$ cat src/rtl/lif_neuron.sv
// lif_neuron: leaky integrate-and-fire neuron with refractory period.
// Define LIF_INHIBIT_EN to add the edge-detected inhibitory input inh_spike_in.
module lif_neuron #(
    parameter int N_IN          = 4,
    parameter int W_WIDTH       = 4,
    parameter int V_WIDTH       = 8,
    parameter int THRESHOLD     = 64,
    parameter int LEAK_SHIFT    = 3,
    parameter int REFRAC_CYCLES = 4,
    parameter int INH_WEIGHT    = 8
) (
    input  logic                      clk,
    input  logic                      rst_n,
    input  logic                      ena,
    input  logic [N_IN-1:0]           spike_in,
    input  logic [N_IN*W_WIDTH-1:0]   weight_in,
`ifdef LIF_INHIBIT_EN
    input  logic                      inh_spike_in,
`endif
    output logic                      spike_out,
    output logic [V_WIDTH-1:0]        membrane,
    output logic                      refractory,
    output logic [7:0]                spike_count
);
    localparam logic [0:0] S_INT = 1'b0;
    localparam logic [0:0] S_REF = 1'b1;
    localparam int RW = REFRAC_CYCLES > 1 ? $clog2(REFRAC_CYCLES) : 1;
    localparam int SW = V_WIDTH + 2;
    localparam int TW = V_WIDTH + 4;
    localparam logic signed [TW-1:0] VMAX = {{(TW-V_WIDTH){1'b0}}, {V_WIDTH{1'b1}}};

    logic [N_IN-1:0]    prev_q;
    logic [0:0]         state_q, state_d;
    logic [RW-1:0]      rcnt_q, rcnt_d;
    logic [V_WIDTH-1:0] v_q, v_d, v_leak, t_sat;
    logic               spk_q, spk_d;
    logic [7:0]         cnt_q, cnt_d;
    logic [N_IN-1:0]    ev;
    logic [SW-1:0]      sum;
    logic [TW-1:0]      inh_term;
    logic signed [TW-1:0] t_raw;
    logic               fire;

    assign ev = spike_in & ~prev_q;

`ifdef LIF_INHIBIT_EN
    logic inh_prev_q;
    always_ff @(posedge clk or negedge rst_n)
        if (!rst_n) inh_prev_q <= 1'b0;
        else        inh_prev_q <= inh_spike_in;
    assign inh_term = (inh_spike_in & ~inh_prev_q) ? TW'(INH_WEIGHT) : '0;
`else
    assign inh_term = '0;
`endif

    always_comb begin
        sum = '0;
        for (int i = 0; i < N_IN; i++)
            sum = sum + (ev[i] ? SW'(weight_in[i*W_WIDTH +: W_WIDTH]) : SW'(0));
    end

    // Signed intermediate so an inhibitory decrement can clamp at zero.
    assign v_leak = v_q - (v_q >> LEAK_SHIFT);
    assign t_raw  = $signed({4'b0, v_leak}) + $signed({2'b0, sum}) - $signed(inh_term);
    assign t_sat  = t_raw < 0 ? '0 : t_raw > VMAX ? '1 : t_raw[V_WIDTH-1:0];
    assign fire   = t_sat >= V_WIDTH'(THRESHOLD);

    always_comb begin
        v_d     = v_q;
        state_d = state_q;
        rcnt_d  = rcnt_q;
        spk_d   = 1'b0;
        cnt_d   = cnt_q;
        if (ena) begin
            if (state_q == S_REF) begin
                v_d = '0;
                if (rcnt_q == '0) state_d = S_INT;
                else              rcnt_d  = rcnt_q - RW'(1);
            end else if (fire) begin
                v_d   = '0;
                spk_d = 1'b1;
                cnt_d = cnt_q + 8'd1;
                if (REFRAC_CYCLES != 0) begin
                    state_d = S_REF;
                    rcnt_d  = RW'(REFRAC_CYCLES - 1);
                end
            end else begin
                v_d = t_sat;
            end
        end
    end

    always_ff @(posedge clk or negedge rst_n) begin
        if (!rst_n) begin
            prev_q  <= '0;
            state_q <= S_INT;
            rcnt_q  <= '0;
            v_q     <= '0;
            spk_q   <= 1'b0;
            cnt_q   <= '0;
        end else begin
            prev_q  <= spike_in;
            state_q <= state_d;
            rcnt_q  <= rcnt_d;
            v_q     <= v_d;
            spk_q   <= spk_d;
            cnt_q   <= cnt_d;
        end
    end

    assign spike_out   = spk_q;
    assign membrane    = v_q;
    assign refractory  = state_q == S_REF;
    assign spike_count = cnt_q;
endmodule

$ cat config.mk
export PLATFORM = ihp-sg13g2
export DESIGN_NAME = lif_neuron
export DESIGN_NICKNAME = d
export VERILOG_FILES = /design/src/rtl/lif_neuron.sv
export SDC_FILE = /design/constraint.sdc
export NUM_CORES = 1
export LEC_CHECK = 0
export ABC_CLOCK_PERIOD_IN_PS = 2590
export BUFFER_PORTS_ARGS = -buffer_cell sg13g2_buf_2
export CORE_MARGIN = 22
export CORE_UTILIZATION = 54
export CTS_CLUSTER_DIAMETER = 50
export DETAILED_ROUTE_END_ITERATION = 8
export PLACE_DENSITY = 0.77
export SLEW_MARGIN = 20
export SYNTH_ARGS = -nofsm -noshare
export SYNTH_HDL_FRONTEND = slang
export SYNTH_SLANG_ARGS = --single-unit
$ cat constraint.sdc
create_clock -name clk -period 2.59 [get_ports clk]
set_input_delay 0.259 -clock clk [delete_from_list [all_inputs] [get_ports clk]]
set_output_delay 0.259 -clock clk [all_outputs]
set_load 0.005 [all_outputs]
==> results_dict.tcl, run 1 <==
set metrics [dict create \
    ctsRootBufferMaster "buf_4" \
    cp-start-kind "register" \
    fin_worst_skew_ps 5.22 \
    cp-end-kind "register" \
    final_area_um2 3710 \
    final-hold-violation-count 0 \
    core_um2 5840 \
    mostFrequentLayoutCells "39 x buf_2, 30 x xnor2_1, 26 x nand2_1, 21 x dfrbpq_1, 18 x o21ai_1" \
    track_usage_pct 5.82 \
    first_iter_violations 68 \
    ys.warnings.count 1 \
    mostFrequentLayoutCell "buf_2" \
    postLayoutSetupSlackWorst_ps 196 \
    seqPwrFrac_pct 35.5 \
    path_clk_slew_ps 50 \
    start_util_pct 55.5 \
    comb_power_share_pct 55.9 \
    worstSetupPathType "register to register" \
    hp-class "input port to register" \
    tap_cells 0 \
    clkLatencyLatePin_ps 190 \
    clkPwrFrac_pct 8.6 \
    routabilityCongestion 0.487 \
    power_switching_uw 655 \
    drv_fanout 0 \
    totalWireLength_mm 6.01 \
    yosys.cell_types.count 32 \
    syn_inst 230 \
    outcome "complete, no violations" \
    setup_viol 0 \
    area_growth_pct 14.3 \
    grt_pass1_wl_mm 9.60 \
    io_buffers 38 \
    wl_metal4_um 178 \
    clock_path_buffers 2 \
    instances_no_fill 285 \
    antennaDiodeCount 0 \
    pre_cts_ws_ps 108 \
    cts_buffers 5 \
    cp_data_required_time_ps 2660 \
    h-tree-depth 2 \
    vias_per_cell 5.80 \
    die_w_um 122 \
    final_layout_size_suffix_gt1_share_pct 18.2 \
    highest_layer "Metal4" \
    p_leak_nw 152 \
    synth_area_um2 3240 \
    period_minus_slack_ps 2390 \
    hold_buffers 0 \
    pin_count 41 \
    netSwitchingFraction_pct 37.0 \
    placed_cells 271 \
    ir_drop_mv 6.86 \
    dp_hpwl_mm 4.83 \
    cts_num_sinks 22 \
    powerDensity_nw_per_um2 477 \
    nets 308 \
    wl_metal2_mm 3.34 \
    grt_pass1_vias 1619 \
    nFillCells 321 \
    finalCritPeriodShare_pct 92.4 \
    arrival_ps 2470 \
    rrSetupSlack_ps 200 \
    firstDrtPassIters 4 \
    place_area_um2 3570 \
    maxCapViolCount 0 \
    clock.fmax_mhz 418 \
    crit_fanout 8 \
    vias 1654 \
    rows 20 \
    p_int_mw 1.11 \
    avgRoutedWirePerCell_um 21.1 \
    cts_tree "built" \
    wl_metal3_mm 2.49 \
    slew_headroom_pct 89.2 \
    ant_nets 0 \
    drc 0 \
    antenna_found_initial 0 \
    slew_violations 0 \
    syn_avg_cell_area_um2 14.1 \
    grt_start_max_net_pins 9 \
    die_y_um 122 \
    die_area_um2 14800 \
    yosysSeqAreaShare_pct 33.2 \
    ys_seq_elements 22 \
    worstMarginPinSlew_ps 271 \
    grt_remaining_overflow 0 \
]
flip-flops by register name, summed over array words and instances (netlist names):
signal,cells
membrane,6
rcnt_q,2
spike_count,8
refractory,1
spike_out,1
prev_q,4
worst paths after layout:
check                                from              to  cells past startpoint
max                           membrane[4]  spike_count[5]                     14
min reg2reg                spike_count[7]  spike_count[7]                      1
min                           spike_in[3]       prev_q[3]                      1
max reg2reg                   membrane[4]  spike_count[5]                     14
min in group asynchronous           rst_n       prev_q[1]                      1
max in group asynchronous           rst_n  spike_count[5]                      3
critical path, cell delays in order, from the launching register on:
cell and delay [ps]:
dfrbpq_1 250, buf_2 160, xnor2_1 120, xnor2_1 140
xnor2_1 130, xnor2_1 150, xnor2_1 170, a21oi_1 140
a21oi_1 160, a21oi_1 60, o21ai_1 170, a21o_2 180
buf_1 150, nand4_1 150, xnor2_1 120
metal layers:
layer,vias up,global-route usage [%]
Metal1,899,-
Metal4,0,0
Metal2,723,15.3
Metal3,32,8.82
Metal5,-,0
power by group through the flow:
stage          clock, mW  sequential, mW  combinational [mW]
2_1_floorplan          0           0.618               0.749
3_3_place_gp           0           0.631               0.906
3_5_place_dp           0           0.633               0.914
4_1_cts            0.157           0.626               0.923
5_1_grt            0.171           0.636                1.09
6_report           0.152           0.629               0.988
cells in the mapped netlist, drive strengths merged:
library cell	count	area [um^2]
xor2	10	145
buf	8	99.8
nand4	8	87.1
a221oi	4	58.1
nor4	1	10.9
a21oi	16	145
inv	7	38.1
a22oi	3	32.5
nand2	28	210
tielo	1	7.26
mux2	3	54.4
nor2b	10	90.7
nor3	2	18.1
o21ai	18	163
dfrbpq	22	1080
and2	13	120
a21o	4	54.4
nor2	11	83.5
and3	2	25.4
nand2b	11	105
nand3b	5	63.5
or2	7	63.5
xnor2	30	435
nand3	6	54.4
through the flow:
stage | hold slack, ps | utilization [%] | setup TNS (ps) | power [mW]
2_1_floorplan | 268 | - | 0 | 1.37
3_3_place_gp | 270 | 61.1 | 0 | 1.54
3_5_place_dp | 282 | 61.1 | 0 | 1.55
4_1_cts | 155 | 62.5 | 0 | 1.71
5_1_grt | 146 | 63.4 | -22.6 | 1.89
6_report | 161 | 63.4 | 0 | 1.77
logic make-up after synthesis:
| group | after synthesis | synth area share [%] |
|---|---|---|
| simple gates | 104 | 28.7 |
| compound gates | 45 | 14.0 |
| xor+xnor | 40 | 17.9 |
| flops | 22 | 33.2 |
| buf+inv | 15 | 4.25 |
| mux | 3 | 1.68 |
| other cells | 1 | 0.224 |
repair_timing:
item | CTS | global route
resized for setup | 0 | 2
setup buffers | 0 | 7
hold endpoints to repair | 0 | 0
setup endpoints to repair | 0 | 6
final cells by class:
type	count	area (um^2)	share of cell area, %
sequential	22	1080	29.1
clock buffer	5	72.6	1.96
tie	2	14.5	0.392
timing repair buffer	55	470	12.7
multi-input combinational	192	2020	54.5
inverter	7	38.1	1.03
clock inverter	2	10.9	0.294
Note: power is estimated with default switching activity, not from simulation.
==> inputs of run 2 (changes only) <==
- BUFFER_PORTS_ARGS: -buffer_cell sg13g2_buf_2 -> -buffer_cell sg13g2_buf_4
==> results_dict.tcl, run 2 (synthesis gave the netlist of run 1 again) <==
set metrics [dict create \
    first_iter_violations 84 \
    die_w_um 122 \
    crit_fanout 8 \
    cp-start-kind "register" \
    pin_count 41 \
    drc 0 \
    instances_no_fill 286 \
    die_y_um 122 \
    grt_pass1_vias 1643 \
    period_minus_slack_ps 2430 \
    final_core_util_pct 67.1 \
    die_area_um2 14800 \
    holdPathStages 1 \
    cp_data_required_time_ps 2670 \
    reg2reg_depth 14 \
    slew_headroom_pct 87.8 \
    cts_num_sinks 22 \
    core_um2 5840 \
    worstSetupPathType "register to register" \
    p_leak_nw 140 \
    h-tree-depth 2 \
    nFillCells 331 \
    drv_fanout 0 \
    ant_nets 0 \
    arrival_ps 2510 \
    io_buffers 38 \
    slew_violations 0 \
    mostFrequentLayoutCells "43 x buf_4, 30 x xnor2_1, 26 x nand2_1, 22 x dfrbpq_1, 18 x o21ai_1" \
    path_clk_slew_ps 50 \
    mostFrequentLayoutCell "buf_4" \
    start_util_pct 55.5 \
    ir_drop_mv 3.46 \
    setup_viol 0 \
    grt_pass1_wl_mm 9.55 \
    maxCapViolCount 0 \
    largest_reg_flops 8 \
    antenna_found_initial 0 \
    final-hold-violation-count 0 \
    worstMarginPinSlew_ps 307 \
    vias 1611 \
    rows 20 \
    placed_cells 272 \
    cts_buffers 5 \
    final_layout_size_suffix_gt1_share_pct 17.8 \
    fin_worst_skew_ps 6.57 \
    dp_hpwl_mm 4.88 \
    avgRoutedWirePerCell_um 21.5 \
    ctsRootBufferMaster "buf_4" \
    area_growth_pct 20.8 \
    clkLatencyLatePin_ps 190 \
    grt_remaining_overflow 0 \
    clock.fmax_mhz 411 \
    track_usage_pct 5.92 \
    hp-class "input port to register" \
    totalWireLength_mm 6.15 \
    routabilityCongestion 0.484 \
    nets 309 \
    clock_path_buffers 2 \
    antennaDiodeCount 0 \
    tap_cells 0 \
    cts_tree "built" \
    firstDrtPassIters 4 \
    grt_start_max_net_pins 9 \
    vias_per_cell 5.63 \
    cp-end-kind "register" \
    finalCritPeriodShare_pct 94.0 \
    cts_resized 0 \
    outcome "complete, no violations" \
    powerDensity_nw_per_um2 461 \
]
-- run 2: cell count changes in the layout (fill, tap and decap cells not counted) --
cell      previous run  this run
buf_1               16        17
dfrbpq_2             1         0
buf_4                5        43
dfrbpq_1            21        22
buf_2               39         1
-- run 2: path summary, 6_finish.rpt --
path                                      from  slack (ps)             end
worst max-delay path               membrane[3]         160  spike_count[3]
worst min-delay path               spike_in[3]         150       prev_q[3]
worst max register to register     membrane[3]         160  spike_count[3]
worst min register to register  spike_count[7]         280  spike_count[7]
max in group asynchronous                rst_n        2020       spike_out
min in group asynchronous                rst_n         280       prev_q[1]
-- run 2: through the flow --
stage | hold WS, ps | TNS, ps | worst slack, ps | total power, mW | cell area, um^2
after floorplan | 268 | 0 | 491 | 1.37 | 3250
after global placement | 273 | 0 | 167 | 1.58 | 3780
after detailed placement | 278 | 0 | 141 | 1.59 | 3780
after CTS | 148 | 0 | 153 | 1.75 | 3870
after global routing | 134 | -369 | -55.9 | 1.93 | 3920
final | 153 | 0 | 155 | 1.81 | 3920
-- run 2: what timing repair did --
action	in CTS	in global routing
setup buffers	0	7
hold buffers	0	0
setup endpoints to repair	0	9
-- run 2: area by class of cell --
| type | count | area, um^2 | share of cell area, % |
|---|---|---|---|
| sequential | 22 | 1080 | 27.5 |
| clock buffer | 5 | 72.6 | 1.85 |
| multi-input combinational | 192 | 2020 | 51.6 |
| clock inverter | 2 | 10.9 | 0.278 |
| tie | 2 | 14.5 | 0.370 |
| inverter | 7 | 38.1 | 0.972 |
| timing repair buffer | 56 | 684 | 17.5 |
-- run 2: worst max-delay path: stages (launching register included) --
cell      delay [ps]
dfrbpq_1         270
nand2b_1         120
a21oi_1          160
xor2_1           190
mux2_1           190
a221oi_1         230
xnor2_1          150
xnor2_1          160
buf_1            110
o21ai_1           60
o21ai_1           90
a21o_2           170
buf_1            160
nand4_1          150
xnor2_1          110
-- run 2: power breakdown --
group	total (mW)	switching [mW]	internal [mW]
Combinational	1.02	0.533	0.491
Sequential	0.631	0.0633	0.568
Clock	0.150	0.0766	0.0735
-- run 2: per-layer routing --
metal	share of wire [%]	routed length (um)	global-route usage, %
Metal2	57	3500	15.3
Metal5	0	0	0
Metal3	42	2590	9.16
Metal4	0.96	59	0
==> inputs of run 3 (changes only) <==
- CTS_BUF_LIST: default -> sg13g2_buf_8 sg13g2_buf_16
==> results_dict.tcl, run 3 (synthesis gave the netlist of run 1 again) <==
set metrics [dict create \
    whs_ps 207 \
    die_area_um2 14800 \
    h-tree-depth 2 \
    start_util_pct 55.5 \
    grt_pass1_vias 1651 \
    io_buffers 38 \
    final_area_um2 3960 \
    grt_start_max_net_pins 9 \
    slew_headroom_pct 88.1 \
    first_iter_violations 73 \
    pin_count 41 \
    drc 0 \
    wl_metal4_um 112 \
    crit_fanout 8 \
    drv_fanout 0 \
    place_area_um2 3780 \
    power_switching_uw 678 \
    powerDensity_nw_per_um2 474 \
    period_minus_slack_ps 2430 \
    die_w_um 122 \
    firstDrtPassIters 4 \
    tap_cells 0 \
    core_um2 5840 \
    nFillCells 326 \
    clkLatencyLatePin_ps 140 \
    hp-class "input port to register" \
    instances_no_fill 285 \
    worstMarginPinSlew_ps 297 \
    pre_cts_ws_ps 141 \
    grt_pass1_wl_mm 9.62 \
    post_cts.repair.setup_buffers 0 \
    maxCapViolCount 0 \
    dp_hpwl_mm 4.88 \
    vias 1619 \
    finalCritPeriodShare_pct 93.7 \
    cts_tree "built" \
    worstSetupPathType "register to register" \
    cp-end-kind "register" \
    slew_violations 0 \
    outcome "complete, no violations" \
    fin_worst_skew_ps 3.53 \
    path_clk_slew_ps 30 \
    mostFrequentLayoutCells "38 x buf_4, 30 x xnor2_1, 26 x nand2_1, 22 x dfrbpq_1, 18 x o21ai_1" \
    nets 308 \
    antennaDiodeCount 0 \
    setup_viol 0 \
    final_layout_size_suffix_gt1_share_pct 17.9 \
    netSwitchingFraction_pct 36.1 \
    vias_per_cell 5.68 \
    wl_metal2_mm 3.39 \
    p_leak_nw 139 \
    comb_power_share_pct 53.9 \
    rows 20 \
    ir_drop_mv 4.04 \
    mostFrequentLayoutCell "buf_4" \
    final-hold-violation-count 0 \
    clock.fmax_mhz 412 \
    ant_nets 0 \
    cts_num_sinks 22 \
    die_y_um 122 \
    cp-start-kind "register" \
    cp_data_required_time_ps 2610 \
    grt_remaining_overflow 0 \
    placed_cells 272 \
    finalPower_mw 1.88 \
    p_int_mw 1.20 \
    routabilityCongestion 0.484 \
    area_growth_pct 22.0 \
    seqPwrFrac_pct 33.7 \
    track_usage_pct 5.97 \
    wl_metal3_mm 2.60 \
    cts_buffers 5 \
    arrival_ps 2450 \
    hold_buffers 0 \
    largest_reg_flops 8 \
    totalWireLength_mm 6.10 \
    antenna_found_initial 0 \
    clkPwrFrac_pct 12.4 \
    avgRoutedWirePerCell_um 21.4 \
    clock_path_buffers 2 \
    postLayoutSetupSlackWorst_ps 164 \
    cts_resized 0 \
    ctsRootBufferMaster "buf_8" \
]
==> run 3: changes by cell type in the layout (fill, tap and decap cells not counted) <==
| cell | before | now |
|---|---|---|
| buf_1 | 17 | 16 |
| buf_4 | 43 | 38 |
| buf_8 | 0 | 5 |
==> run 3: metal layers <==
layer	share of wire, %	up-vias	global-route usage (%)
Metal1	-	900	-
Metal2	56	695	15.6
Metal3	43	24	9.09
Metal4	1.8	0	0
Metal5	0	-	0
==> run 3: path summary, 6_finish.rpt <==
kind                                     start             end  slack (ps)  cells past startpoint
worst min-delay path               spike_in[3]       prev_q[3]         210                      1
worst max register to register     membrane[3]  spike_count[3]         160                     14
min in group asynchronous                rst_n       prev_q[1]         340                      1
worst max-delay path               membrane[3]  spike_count[3]         160                     14
max in group asynchronous                rst_n       spike_out        1970                      2
worst min register to register  spike_count[7]  spike_count[7]         280                      1
==> run 3: critical path: stages (launching register included) <==
cell	delay (ps)
dfrbpq_1	260
nand2b_1	120
a21oi_1	150
xor2_1	180
mux2_1	190
a221oi_1	230
xnor2_1	150
xnor2_1	170
buf_1	110
o21ai_1	60
o21ai_1	90
a21o_2	170
buf_1	160
nand4_1	150
xnor2_1	110
==> run 3: final cells by class <==
class,count,area [um^2],share of cell area (%)
clock buffers,5,118,2.98
clock inverters,2,10.9,0.275
inverters,7,38.1,0.963
multi-input cells,192,2020,51.1
flip-flops and latches,22,1080,27.2
tie cells,2,14.5,0.367
repair buffers,55,677,17.1
==> run 3: through the flow <==
stage	setup TNS [ps]	util [%]
CTS	0	67.0
global placement	0	64.8
floorplan	0	-
global route	-348	67.7
finish	0	67.7
detailed placement	0	64.8
==> run 3: power by group through the flow <==
stage	clock [mW]	combinational [mW]	sequential, mW
after floorplan	0	0.749	0.618
after global placement	0	0.940	0.636
after detailed placement	0	0.952	0.638
after CTS	0.237	0.970	0.632
after global routing	0.248	1.11	0.641
final	0.233	1.01	0.632
